**src/rtl/pooling_unit.sv**
```systemverilog
// Multi-channel max/average pooling engine: accepts one window of SIZE samples per
// channel, scans it one sample per enabled cycle and presents one result per channel.
module pooling_unit #(
  parameter int IL   = 8,
  parameter int FL   = 12,
  parameter int SIZE = 4,
  parameter int CH   = 4
) (
  input  logic                     clk,
  input  logic                     rst_n,
  input  logic                     en,
  input  logic                     mode,
  input  logic [CH*SIZE*(IL+FL)-1:0] im,
  input  logic                     in_valid,
  output logic                     in_ready,
  output logic [CH*(IL+FL)-1:0]    om,
  output logic                     out_valid,
  input  logic                     out_ready
);
  localparam int DW = IL + FL;
  localparam int PW = (SIZE > 1) ? $clog2(SIZE) : 1;
  localparam int SH = $clog2(SIZE);
  localparam int AW = DW + PW;
  localparam logic [PW-1:0] PTR_LAST = PW'(SIZE - 1);
  // Most negative DW value, sign-extended to accumulator width.
  localparam logic [AW-1:0] ACC_MIN = {{(PW + 1){1'b1}}, {(DW - 1){1'b0}}};

  typedef enum logic [1:0] {IDLE, SCAN, HOLD} state_t;

  state_t                    state_q, state_d;
  logic [PW-1:0]             ptr_q, ptr_d;
  logic                      mode_q, mode_d;
  logic [CH*SIZE*DW-1:0]     win_q, win_d;
  logic signed [AW-1:0]      acc_q [CH];
  logic signed [AW-1:0]      acc_d [CH];
  logic [CH*DW-1:0]          om_q, om_d;
  logic                      out_valid_q, out_valid_d;

  logic signed [AW-1:0]      acc_upd [CH];
  logic [DW-1:0]             ch_res [CH];

  for (genvar gi = 0; gi < CH; gi++) begin : g_ch
    logic [DW-1:0]        samp;
    logic signed [AW-1:0] samp_x;

    assign samp   = win_q[(gi*SIZE + int'(ptr_q))*DW +: DW];
    assign samp_x = {{PW{samp[DW-1]}}, samp};
    assign acc_upd[gi] = mode_q ? (acc_q[gi] + samp_x)
                                : ((samp_x > acc_q[gi]) ? samp_x : acc_q[gi]);
    // Taking DW bits starting at SH is the arithmetic shift, i.e. floor division.
    assign ch_res[gi] = mode_q ? acc_upd[gi][SH +: DW] : acc_upd[gi][DW-1:0];
  end

  assign in_ready  = (state_q == IDLE) && en;
  assign out_valid = out_valid_q;
  assign om        = om_q;

  always_comb begin
    state_d     = state_q;
    ptr_d       = ptr_q;
    mode_d      = mode_q;
    win_d       = win_q;
    om_d        = om_q;
    out_valid_d = out_valid_q;
    for (int c = 0; c < CH; c++) acc_d[c] = acc_q[c];

    if (en) begin
      unique case (state_q)
        IDLE: begin
          if (in_valid) begin
            win_d   = im;
            mode_d  = mode;
            ptr_d   = '0;
            for (int c = 0; c < CH; c++) acc_d[c] = mode ? '0 : ACC_MIN;
            state_d = SCAN;
          end
        end
        SCAN: begin
          for (int c = 0; c < CH; c++) acc_d[c] = acc_upd[c];
          if (ptr_q == PTR_LAST) begin
            for (int c = 0; c < CH; c++) om_d[c*DW +: DW] = ch_res[c];
            ptr_d       = '0;
            out_valid_d = 1'b1;
            state_d     = HOLD;
          end else begin
            ptr_d = ptr_q + 1'b1;
          end
        end
        HOLD: begin
          if (out_ready) begin
            out_valid_d = 1'b0;
            state_d     = IDLE;
          end
        end
        default: state_d = IDLE;
      endcase
    end
  end

  always_ff @(posedge clk or negedge rst_n) begin
    if (!rst_n) begin
      state_q     <= IDLE;
      ptr_q       <= '0;
      mode_q      <= 1'b0;
      win_q       <= '0;
      om_q        <= '0;
      out_valid_q <= 1'b0;
      for (int c = 0; c < CH; c++) acc_q[c] <= '0;
    end else begin
      state_q     <= state_d;
      ptr_q       <= ptr_d;
      mode_q      <= mode_d;
      win_q       <= win_d;
      om_q        <= om_d;
      out_valid_q <= out_valid_d;
      for (int c = 0; c < CH; c++) acc_q[c] <= acc_d[c];
    end
  end
endmodule

```
**config.mk**
```make
export PLATFORM = asap7
export DESIGN_NAME = pooling_unit
export DESIGN_NICKNAME = d
export VERILOG_FILES = /design/src/rtl/pooling_unit.sv
export SDC_FILE = /design/constraint.sdc
export NUM_CORES = 1
export LEC_CHECK = 0
export BUFFER_PORTS_ARGS = -buffer_cell BUFx2_ASAP7_75t_R
export CORE_MARGIN = 1
export CORE_UTILIZATION = 55
export CORNER = BC
export CTS_CLUSTER_DIAMETER = 8
export DETAILED_ROUTE_END_ITERATION = 16
export PLACE_DENSITY = 0.81
export RECOVER_POWER = 25
export SETUP_SLACK_MARGIN = 2.0
export SLEW_MARGIN = 15
export SYNTH_ARGS = -nofsm -noshare
export SYNTH_HDL_FRONTEND = slang
export SYNTH_SLANG_ARGS = --single-unit
export TNS_END_PERCENT = 50
```
**constraint.sdc**
```tcl
# times in ps, capacitances in fF
create_clock -name clk -period 620 [get_ports clk]
set_input_delay 93 -clock clk [delete_from_list [all_inputs] [get_ports clk]]
set_output_delay 93 -clock clk [all_outputs]
set_load 2 [all_outputs]
```
Yosys cells after proc, flatten, opt, wreduce, memory -nomap -nowiden
Cells that the tools add are included.

Bits in registers: 494. Latch bits: 0. Memory bits (writable): 0. Bits in read-only memories: 0. Bits of input ports: 326. Output and inout port bits: 82. Logic and storage cells: 70. Memories: 0.

Add/subtract/negate cells: 8. $mul: 4. Div/mod/pow operators: 0. Magnitude comparators: 4. Eq/ne operators: 6. Shifts and indexed selects: 4. Mux-type cells: 25. Bitwise gates (word level): 0. Reductions and logical operators: 9.

Operator list (number): variable part select 320 x 11 -> 20 bit (2); variable part select 320 x 10 -> 20 bit (1); variable part select 320 x 8 -> 20 bit (1); two-way mux 22 bit (9); case mux 88 bit (2 select lines) (1); adder 22 x 20 -> 22 bit (4); > comparator 20 x 22 -> 1 bit (4); two-way mux 88 bit (1); two-way mux 20 bit (4); multiplier 5 x 3 -> 8 bit, second input constant (2); adder 4 x 2 -> 5 bit, first input constant (2); two-way mux 2 bit (5); AND reduction 3 bit (3); AND reduction 4 bit (2); multiplier 4 x 3 -> 7 bit, second input constant (1); inequality test 2 bit, second input constant (3); case mux 2 bit (3 select lines) (1); multiplier 2 x 3 -> 5 bit, second input constant (1); adder 3 x 2 -> 4 bit, first input constant (1); == test 2 bit, second input constant (2); case mux 2 bit (2 select lines) (1); nonzero test 2 bit (2); adder 2 x 1 -> 2 bit, second input constant (1); == test 2 x 1 -> 1 bit, second input constant (1); other kinds (4) (5).

Depth between registers and ports, before layout
Gate-level depths: netlist (run 1).

Depth after elaboration: 7. Gate-level depth with buffers: 18.

Worst setup path before layout (run 1)
No wires, ideal clock.

Path type: flip-flop to flip-flop. Start point: register ptr_q[0]. End point: register om_q[56] (netlist: om[56]). Library setup time: 14.8 ps. Data arrival time: 397.7 ps. Data required time: 605.2 ps. Slack: 207.6 ps. Stages on the path, launching flop included: 18. Period minus slack after synthesis: 412.4 ps. Cell sequence: DFFASRHQNx1 > BUFx12f > BUFx12f > NAND2x1 > OA211x2 > BUFx2 > OR2x2 > FAx1 > INVx1 > OA33x2 > AO32x1 > OA211x2 > OA222x2 > OA211x2 > OA21x2 > XNOR2x2 > AND2x2 > OA31x2.

Cells in the longest elaborated chain, start to end: 7.

Ends and longest elaborated chain: start, declared (line 31) `logic [PW-1:0] ptr_q, ptr_d;`; start signal, assigned (line 111) `ptr_q <= ptr_d;`; adder 4 x 2 -> 5 bit (line 46) `assign samp = win_q[(gi*SIZE + int'(ptr_q))*DW +: DW];`; multiplier 5 x 3 -> 8 bit (line 46); variable part select 320 x 11 -> 20 bit (line 46); > comparator 20 x 22 -> 1 bit (line 49) `: ((samp_x > acc_q[gi]) ? samp_x : acc_q[gi]);`; two-way mux 22 bit (line 49); two-way mux 22 bit (line 48) `assign acc_upd[gi] = mode_q ? (acc_q[gi] + samp_x)`; two-way mux 20 bit (line 51) `assign ch_res[gi] = mode_q ? acc_upd[gi][SH +: DW] : acc_upd[gi][DW-1:0];`; end signal, assigned (line 114) `om_q <= om_d;`; end, declared (line 36) `logic [CH*DW-1:0] om_q, om_d;`.

Several ways; a longest one is shown, not always the timed one. A chain may end at the register's enable or synchronous reset.

Final worst setup path (run 1)
Start point: register ptr_q[1]. End point: register acc_q[41] (netlist bit).

Cells in the longest elaborated chain, start to end: 7.

Ends and longest elaborated chain: adder 4 x 2 -> 5 bit (*) (line 46); multiplier 5 x 3 -> 8 bit (*) (line 46); variable part select 320 x 11 -> 20 bit (*) (line 46); > comparator 20 x 22 -> 1 bit (line 49); two-way mux 22 bit (line 49); two-way mux 22 bit (*) (line 48); case mux 88 bit (2 select lines) (*) (line 68) `unique case (state_q)`; end, declared (line 34) `logic signed [AW-1:0] acc_q [CH];`.

Every way passes the cells marked *; elsewhere a longest branch is shown, timed or not.

==> impl_metrics.py, run 1 <==
metrics = {
    "floorplanning": {
        "initial_utilization_pct": 55.6,
        "die-height_um": 32.5,
        "pin_count": 408,
        "num_rows": 112,
        "die_area_mm2": 0.00106,
        "coreArea_um2": 921,
        "die_w_um": 32.5,
    },
    "clock_network": {
        "cts_repair_resize_count": 0,
        "cts_buffers": 37,
        "cts_setup_buffers": 0,
        "numClockSinks": 494,
        "h-tree-depth": 2,
        "clk_path_buf_depth": 3,
        "holdBufCountCts": 0,
        "cts_tree": "done",
        "clk_latency_ps": 77,
        "root_buffer": "BUFx8",
        "clkTransAtPathRegs_ps": 15,
    },
    "detailed_routing": {
        "ant_nets": 0,
        "route.m4.wl_um": 2660,
        "wl_um": 13900,
        "dr_wl_m3_um": 6120,
        "drt_iter0_drc": 1331,
        "drc_errors": 0,
        "wl_per_cell_um": 2.90,
        "vias": 40500,
        "via_per_inst": 8.42,
        "wl_m2_um": 4710,
        "firstDrtPassIters": 4,
    },
    "timing": {
        "hold_viol_final": 0,
        "setup_tns_ps": 0,
        "hold-worst-slack_ps": 27.2,
        "slew_headroom_pct": 8.16,
        "period_share_pct": 86.9,
        "slew_violations": 0,
        "worst_pin_slew_ps": 294,
        "skew_ps": 11.7,
        "setup_viol": 0,
        "rsz0062_at_grt": "no",
        "fmax_ghz": 1.86,
        "fin_ws_ps": 81.0,
        "fin_crit_ps": 539,
    },
    "global_route": {
        "grt_pass1_wl_um": 20400,
        "grt_max_degree": 186,
        "grt_pass1_vias": 34300,
        "grt-ovfl-total": 0,
        "grt_use_total_pct": 15.2,
    },
    "critical_path": {
        "startpoint_type": "register",
        "crit_path_max_fanout": 87,
        "crit_required_ps": 674,
        "crit_type": "reg -> reg",
        "cp.arrival_ps": 593,
        "end_kind": "register",
    },
    "finish": {
        "nFillCells": 4786,
        "syn_to_final_growth_pct": 11.9,
        "drive_gt1_share_pct": 32.5,
        "diodes": 0,
        "final_cell_mix": "494 x DFFASRHQNx1, 494 x TIEHIx1, 493 x AO21x1, 414 x BUFx2, 341 x INVx1",
        "nets": 4831,
    },
    "placement": {
        "portBuffers": 407,
        "dp_hpwl_um": 10400,
        "pre_cts_slack_ps": 126,
        "gp_congestion": 0.637,
    },
    "logic_synthesis": {
        "synth_seq_cells": 494,
        "syn_area_per_cell_um2": 0.135,
        "synth_cells": 3786,
        "async_reset_ff_share_pct": 100,
        "syn_area_um2": 512,
        "ys.flop_type": "DFFASRHQNx1",
        "synth.distinct_cells": 50,
        "synth_seq_area_share_pct": 36.6,
        "yosys_warnings": 1,
    },
    "status": {
        "status": "finished clean",
    },
    "job": {
        "maxCapViolCount": 0,
    },
    "hold_path": {
        "holdCritPathClass": "in -> reg",
    },
}
-- layout make-up --
class / count / area [um2] / share of cell area, %
tie cells: 494 / 21.6 / 3.77
flip-flops and latches: 494 / 187 / 32.7
well taps: 281 / 8.19 / 1.43
clock inverters: 24 / 5.72 / 0.997
multi-input cells: 2682 / 288 / 50.3
inverters: 345 / 15.2 / 2.65
repair buffers: 447 / 34.8 / 6.08
clock buffers: 42 / 12.0 / 2.10
-- cells in the mapped netlist (15+ instances only) --
library cell    n  area, um2
DFFASRHQNx1   494        187
AO21x1        493       43.1
INVx1         342       15.0
NOR2x1        297       26.0
NAND2x1       245       21.4
BUFx2         224       16.3
OA211x2       202       23.6
AND3x1        194       17.0
AND2x2        163       14.3
OA21x2        124       12.7
OR2x2         110       9.62
XNOR2x2       110       17.6
OR3x1          94       8.22
MAJx2          85       11.2
OAI21x1        70       8.16
AOI21x1        59       6.88
AO211x2        40       9.33
AO22x1         40       5.25
OA31x2         35       7.65
OAI22x1        30       4.37
AND4x1         29       2.96
OA22x2         29       4.23
AO221x1        28       4.08
OR4x1          28       2.86
AOI211x1       24       4.20
AO32x1         22       2.57
NOR3x1         22       3.53
AOI22x1        21       3.06
BUFx3          15       1.31
-- kinds of logic after synthesis --
group | count (synthesis) | synth area share (%)
and+or+nand+nor | 1218 | 21.6
other | 1 | 0.00854
buffers and inverters | 609 | 7.18
adders and majority gates | 89 | 2.34
xor gates and xnor gates | 123 | 3.85
DFF | 494 | 36.6
AOI/OAI and AO/OA | 1252 | 28.4
-- routing by layer --
metal  global-route usage (%)  part of all wire [%]  up-vias
M2                       38.2                    34    22000
M3                       27.6                    44     4038
M1                          -                     -    14100
M6                          0                 0.029        0
M4                       6.68                    19      401
M7                          0                     0        -
M5                       2.98                   3.2        4
-- worst max-delay path, stage by stage (launching register included) --
cell	delay, ps
DFFASRHQNx1	51
INVx3	42
OA211x2	86
OA21x2	26
OR4x1	33
OR4x1	28
OA31x2	17
OA31x2	44
NAND2x2	52
OR2x2	27
AND4x1	23
AO211x2	19
-- flip-flops by register name, indices dropped and copies added (netlist names) --
| name | flops |
|---|---|
| acc_q | 88 |
| mode_q | 1 |
| om | 80 |
| out_valid | 1 |
| ptr_q | 2 |
| state_q | 2 |
| win_q | 320 |
-- stage by stage --
step                      cell area (um2)  util (%)  std cells
final                                 573      62.2       4809
after global routing                  573      62.2       4809
after CTS                             573      62.2       4805
after detailed placement              555      60.2       4739
after global placement                554      60.2       4737
after floorplan                       534         -       4279
-- path summary, 6_finish.rpt --
kind,start,endpoint,slack (ps),cells after the start
max in group asynchronous,rst_n,acc_q[82]$_DFFE_PN0P_,263,3
worst max register to register,ptr_q[1]$_DFFE_PN0P_,acc_q[41]$_DFFE_PN0P_,81,11
worst max-delay path,ptr_q[1]$_DFFE_PN0P_,acc_q[41]$_DFFE_PN0P_,81,11
worst min-delay path,im[54],win_q[54]$_DFFE_PN0P_,27,2
min in group asynchronous,rst_n,win_q[250]$_DFFE_PN0P_,41,1
worst min register to register,om[5]$_DFFE_PN0P_,om[5]$_DFFE_PN0P_,39,1
Power of run 1 is not shown: default switching activity piles up to over one toggle a cycle in this logic, so the estimate is an artifact.
==> run 2: changes to the inputs <==
- ABC_AREA: unset -> 1
- PLACE_DENSITY: 0.81 -> 0.8
==> impl_metrics.py, run 2 <==
metrics = {
    "status": {
        "status": "finished, violations left",
        "violations": "capacitance limit, slew limit",
    },
    "logic_synthesis": {
        "syn_area_um2": 573,
        "ys.flop_type": "DFFASRHQNx1",
        "synth_commonest_cells": "622 x NAND2x1, 587 x INVx1, 573 x NOR2x1, 526 x OAI21x1, 494 x DFFASRHQNx1",
        "yosysMostFrequentCell": "NAND2x1",
        "synth.distinct_cells": 41,
        "synth_xor_area_share_pct": 1.79,
        "yosys_warnings": 1,
        "synth.area.top_cells": "DFFASRHQNx1 33%, OAI21x1 11%, NAND2x1 9.5%",
        "synth_cells": 4629,
        "syn_area_per_cell_um2": 0.124,
        "synth_seq_area_share_pct": 32.7,
        "yosys.area.top_type": "DFFASRHQNx1",
        "async_reset_ff_share_pct": 100,
        "yosys.area.top_type_share_pct": 32.7,
        "synth_compound_area_share_pct": 28.9,
        "synth_comb_area_leader": "compound AO/OA/AOI/OAI gates",
        "synth-simple-area-share_pct": 27.4,
        "synth_seq_cells": 494,
        "synth_adder_area_share_pct": 0.395,
    },
    "timing": {
        "hold-worst-slack_ps": 26.3,
        "slew_violations": 183,
        "rsz0062_at_grt": "no",
        "fmax_ghz": 1.89,
        "period_share_pct": 85.5,
        "setup_tns_ps": 0,
        "worst_pin_slew_ps": 479,
        "fin_crit_ps": 530,
        "skew_ps": 10.3,
        "hold_viol_final": 0,
        "slew_headroom_pct": -49.7,
        "setup_viol": 0,
    },
    "critical_path": {
        "crit_type": "reg -> reg",
        "end_kind": "register",
        "path_cells": "BUFx6f, NAND2x1, AO21x1, NAND2x2, XOR2x2, NOR2x1, NAND2x2, NOR2x2, NAND2x1, NOR2x1, OAI21x1, BUFx6f, NAND2x1, NAND2x1, AOI21x1, OAI21x1",
        "r2r_start": "ptr_q[0]$_DFFE_PN0P_",
        "worstRegToRegCells": 16,
        "crit_required_ps": 675,
        "r2r_end": "om[6]$_DFFE_PN0P_",
        "cpPeakStageDelay_ps": 77,
        "cp_top_family": "simple AND/OR/NAND/NOR gates",
        "critPathSlowestCell": "DFFASRHQNx1",
        "path_buf_inv": 2,
        "cp.arrival_ps": 585,
        "cpMostUsedCell": "NAND2x1",
        "crit_path_max_fanout": 73,
        "startpoint_type": "register",
        "r2r_setup_slack_ps": 90,
    },
    "clock_network": {
        "h-tree-depth": 2,
        "cts_tree": "done",
        "clk_path_buf_depth": 3,
        "numClockSinks": 494,
        "cts_buffers": 41,
        "holdBufCountCts": 0,
        "clkTransAtPathRegs_ps": 17,
        "clk_latency_ps": 78,
        "cts_setup_buffers": 0,
        "cts_repair_resize_count": 0,
        "root_buffer": "BUFx8",
    },
    "placement": {
        "dp_hpwl_um": 11400,
        "gp_congestion": 0.623,
        "portBuffers": 407,
        "dpl_cell_area_um2": 615,
    },
    "floorplanning": {
        "coreArea_mm2": 0.00104,
        "pin_count": 408,
        "die-height_um": 34.3,
        "die_w_um": 34.3,
        "num_rows": 119,
        "initial_utilization_pct": 55.3,
        "die_area_mm2": 0.00117,
    },
    "detailed_routing": {
        "wl_um": 14800,
        "vias": 43700,
        "drc_errors": 0,
        "wl_per_cell_um": 2.59,
        "firstDrtPassIters": 7,
        "ant_nets": 0,
        "drt_iter0_drc": 1001,
        "via_per_inst": 7.65,
    },
    "hold_path": {
        "holdPathStages": 2,
        "hold_end": "win_q[170]$_DFFE_PN0P_",
        "holdCritPathClass": "in -> reg",
        "worstHoldStart": "im[170]",
    },
    "job": {
        "maxCapViolCount": 2,
    },
    "global_route": {
        "grt_max_degree": 115,
        "grt_use_total_pct": 14.8,
        "grt-ovfl-total": 0,
        "grt_pass1_wl_um": 22100,
        "grt_pass1_vias": 38200,
    },
    "finish": {
        "stdcell_area_um2": 635,
        "final_cell_mix": "622 x NAND2x1, 582 x INVx1, 573 x NOR2x1, 526 x OAI21x1",
        "syn_to_final_growth_pct": 10.9,
        "nFillCells": 5500,
        "drive_gt1_share_pct": 16.7,
        "nets": 5715,
        "fin_util_pct": 61.3,
        "diodes": 0,
        "largest_reg_flops": 320,
        "final_common_cell": "NAND2x1",
        "top_register": "win_q",
    },
}
run 2: cell types whose count changed after synthesis, moves of 74 or more:
cell	delta
NOR2x1	+276
INVx1	+245
BUFx2	-77
NAND2x1	+377
OR2x2	-88
AOI21x1	+367
OAI21x1	+456
XNOR2x2	-109
MAJx2	-74
OR3x1	-90
OA211x2	-202
run 2: worst reg2reg max path: cells and delay by family, from the launching register on:
family,cells,stage delay (ps)
AOI/OAI and AO/OA,4,110
xor gates and xnor gates,1,35
buffers and inverters,2,75
DFF,1,77
and+or+nand+nor,9,212
run 2: layout make-up:
| class | instances | area (um2) | area share [%] |
|---|---|---|---|
| multi-input combinational | 3293 | 335 | 52.7 |
| timing repair buffer | 465 | 36.1 | 5.69 |
| tie | 494 | 21.6 | 3.40 |
| clock buffer | 47 | 13.8 | 2.17 |
| inverter | 596 | 26.5 | 4.18 |
| tap | 298 | 8.69 | 1.37 |
| clock inverter | 28 | 6.21 | 0.978 |
| sequential | 494 | 187 | 29.5 |
run 2: worst max-delay path by stage:
| stage | from | cells after the start | endpoint | slack (ps) |
|---|---|---|---|---|
| 6_report | ptr_q[0]$_DFFE_PN0P_ | 16 | om[6]$_DFFE_PN0P_ | 90 |
| 3_5_place_dp | ptr_q[0]$_DFFE_PN0P_ | 16 | acc_q[72]$_DFFE_PN0P_ | 131 |
| 2_1_floorplan | ptr_q[0]$_DFFE_PN0P_ | 19 | om[76]$_DFFE_PN0P_ | 263 |
| 5_1_grt | ptr_q[0]$_DFFE_PN0P_ | 16 | om[6]$_DFFE_PN0P_ | 77 |
| 3_3_place_gp | ptr_q[0]$_DFFE_PN0P_ | 16 | acc_q[72]$_DFFE_PN0P_ | 133 |
| 4_1_cts | ptr_q[0]$_DFFE_PN0P_ | 16 | om[6]$_DFFE_PN0P_ | 125 |
run 2: logic make-up after synthesis:
family | after synthesis
other | 1
AND/OR/NAND/NOR | 1677
adder cells (fa/ha/maj) | 15
buffers and inverters | 841
XOR/XNOR | 64
AO/OA/AOI/OAI | 1537
flip-flops | 494
run 2: per-layer routing:
metal | wire (um) | GRT usage, %
M2 | 5250 | 38.0
M3 | 6370 | 26.0
M4 | 2770 | 6.81
M5 | 425 | 2.66
M6 | 11 | 0
M7 | 0 | 0
run 2: per-stage QoR:
stage          std cells  setup WS (ps)
4_1_cts             5714            125
3_5_place_dp        5639            131
3_3_place_gp        5639            133
5_1_grt             5715           76.5
6_report            5715           90.0
2_1_floorplan       5122            263
Power of run 2 is left out for the same reason.
==> run 3: changes to the inputs <==
- PLACE_DENSITY: 0.8 -> 0.78
- TNS_END_PERCENT: 50 -> 1
==> impl_metrics.py, run 3 (synthesized netlist as in run 2, its figures left out) <==
metrics = {
    "status": {
        "status": "finished clean",
    },
    "critical_path": {
        "startpoint_type": "register",
        "crit_path_max_fanout": 71,
        "cp_top_family": "simple AND/OR/NAND/NOR gates",
        "crit_required_ps": 679,
        "end_kind": "register",
        "worstRegToRegCells": 15,
        "path_buf_inv": 2,
        "cp.arrival_ps": 673,
        "cp.depth": 15,
        "cpMostUsedCell": "NAND2x1",
        "path_cells": "BUFx24, BUFx16f, NOR3x1, NOR2x2, NAND2x1, NAND2x1, NOR2x1, NAND3x1, NOR2x1, NAND2x1, AOI21x1, NAND2x2, OR2x2, AOI21x1, OAI21x1",
        "cpPeakStageDelay_ps": 66,
        "critPathSlowestCell": "NOR3x1",
        "crit_type": "reg -> reg",
    },
    "detailed_routing": {
        "highest_layer": "M7",
        "vias": 43400,
        "firstDrtPassIters": 4,
        "wl_m2_um": 5250,
        "wl_um": 14600,
        "drt_iter0_drc": 969,
        "dr_wl_m3_um": 6250,
        "drc_errors": 0,
        "wl_per_cell_um": 2.56,
        "ant_nets": 0,
        "via_per_inst": 7.60,
        "route.m4.wl_um": 2740,
    },
    "placement": {
        "portBuffers": 407,
        "pre_cts_slack_ps": 124,
        "dp_cells": 5632,
        "gp_congestion": 0.614,
        "dp_hpwl_um": 11200,
    },
    "finish": {
        "drive_gt1_share_pct": 16.7,
        "fin_util_pct": 61.3,
        "final_cell_mix": "622 x NAND2x1, 582 x INVx1, 573 x NOR2x1, 526 x OAI21x1",
        "nets": 5711,
        "diodes": 0,
        "syn_to_final_growth_pct": 10.9,
        "top_register": "win_q",
        "instances_no_fill": 5714,
        "final_common_cell": "NAND2x1",
        "largest_reg_flops": 320,
    },
    "global_route": {
        "grt_pass1_wl_um": 21900,
        "grt_max_degree": 122,
        "grt-ovfl-total": 0,
        "grt_pass1_vias": 38300,
        "grt_use_total_pct": 14.7,
    },
    "clock_network": {
        "cts_buffers": 43,
        "holdBufCountCts": 0,
        "clk_path_buf_depth": 3,
        "h-tree-depth": 2,
        "clk_latency_ps": 80,
        "cts_repair_resize_count": 0,
        "root_buffer": "BUFx8",
        "numClockSinks": 494,
        "cts_tree": "done",
        "cts_setup_buffers": 0,
        "clkTransAtPathRegs_ps": 18,
    },
    "floorplanning": {
        "pin_count": 408,
        "coreArea_mm2": 0.00104,
        "die_area_mm2": 0.00117,
        "initial_utilization_pct": 55.3,
        "num_rows": 119,
        "die-height_um": 34.3,
        "die_w_um": 34.3,
    },
    "timing": {
        "fmax_ghz": 1.63,
        "skew_ps": 9.38,
        "setup_tns_ps": 0,
        "worst_pin_slew_ps": 316,
        "fin_crit_ps": 614,
        "rsz0062_at_grt": "no",
        "hold_viol_final": 0,
        "setup_viol": 0,
        "slew_headroom_pct": 1.37,
        "period_share_pct": 99.0,
        "slew_violations": 0,
        "fin_ws_ps": 6.18,
    },
    "job": {
        "maxCapViolCount": 0,
    },
    "hold_path": {
        "holdCritPathClass": "in -> reg",
        "holdPathStages": 2,
    },
}
## run 3: cell types whose count changed in the layout (fill, tap and decap cells not counted), moves of 2 or more
cell,change
INVx3,+2
INVx8,+2
BUFx3,-4
BUFx6f,-7
BUFx2,+2
## run 3: cell type report
class	count	area, um2
tie	494	21.6
inverter	596	26.5
tap	298	8.69
clock buffer	49	14.2
clock inverter	31	6.14
timing repair buffer	459	35.9
multi-input combinational	3293	335
fill	5681	401
sequential	494	187
## run 3: per-stage QoR
stage               hold slack (ps)  instance area, um2
floorplan                      38.3                 594
global placement               40.1                 614
detailed placement             40.3                 614
CTS                            13.3                 635
global route                   18.1                 635
finish                         23.7                 635
## run 3: worst paths after layout
check	start	end	slack [ps]
min in group asynchronous	rst_n	om[10]$_DFFE_PN0P_	56
min	im[77]	win_q[77]$_DFFE_PN0P_	24
min reg2reg	om[47]$_DFFE_PN0P_	om[47]$_DFFE_PN0P_	41
max in group asynchronous	rst_n	win_q[279]$_DFFE_PN0P_	323
max reg2reg	ptr_q[1]$_DFFE_PN0P_	om[41]$_DFFE_PN0P_	6
max	ptr_q[1]$_DFFE_PN0P_	om[41]$_DFFE_PN0P_	6
## run 3: worst register-to-register path, stage delays in order (launching register included)
cell and delay (ps):
DFFASRHQNx1 56, BUFx24 30, BUFx16f 56, NOR3x1 149, NOR2x2 28, NAND2x1 15, NAND2x1 25, NOR2x1 22
NAND3x1 26, NOR2x1 13, NAND2x1 13, AOI21x1 51, NAND2x2 59, OR2x2 34, AOI21x1 9, OAI21x1 10
## run 3: per-layer routing
layer | vias up | global-route usage, %
M1 | 16000 | -
M2 | 23600 | 37.4
M3 | 3459 | 25.6
M4 | 378 | 7.52
M5 | 2 | 2.53
M6 | 2 | 0
M7 | - | 0
Power of run 3 is left out for the same reason.
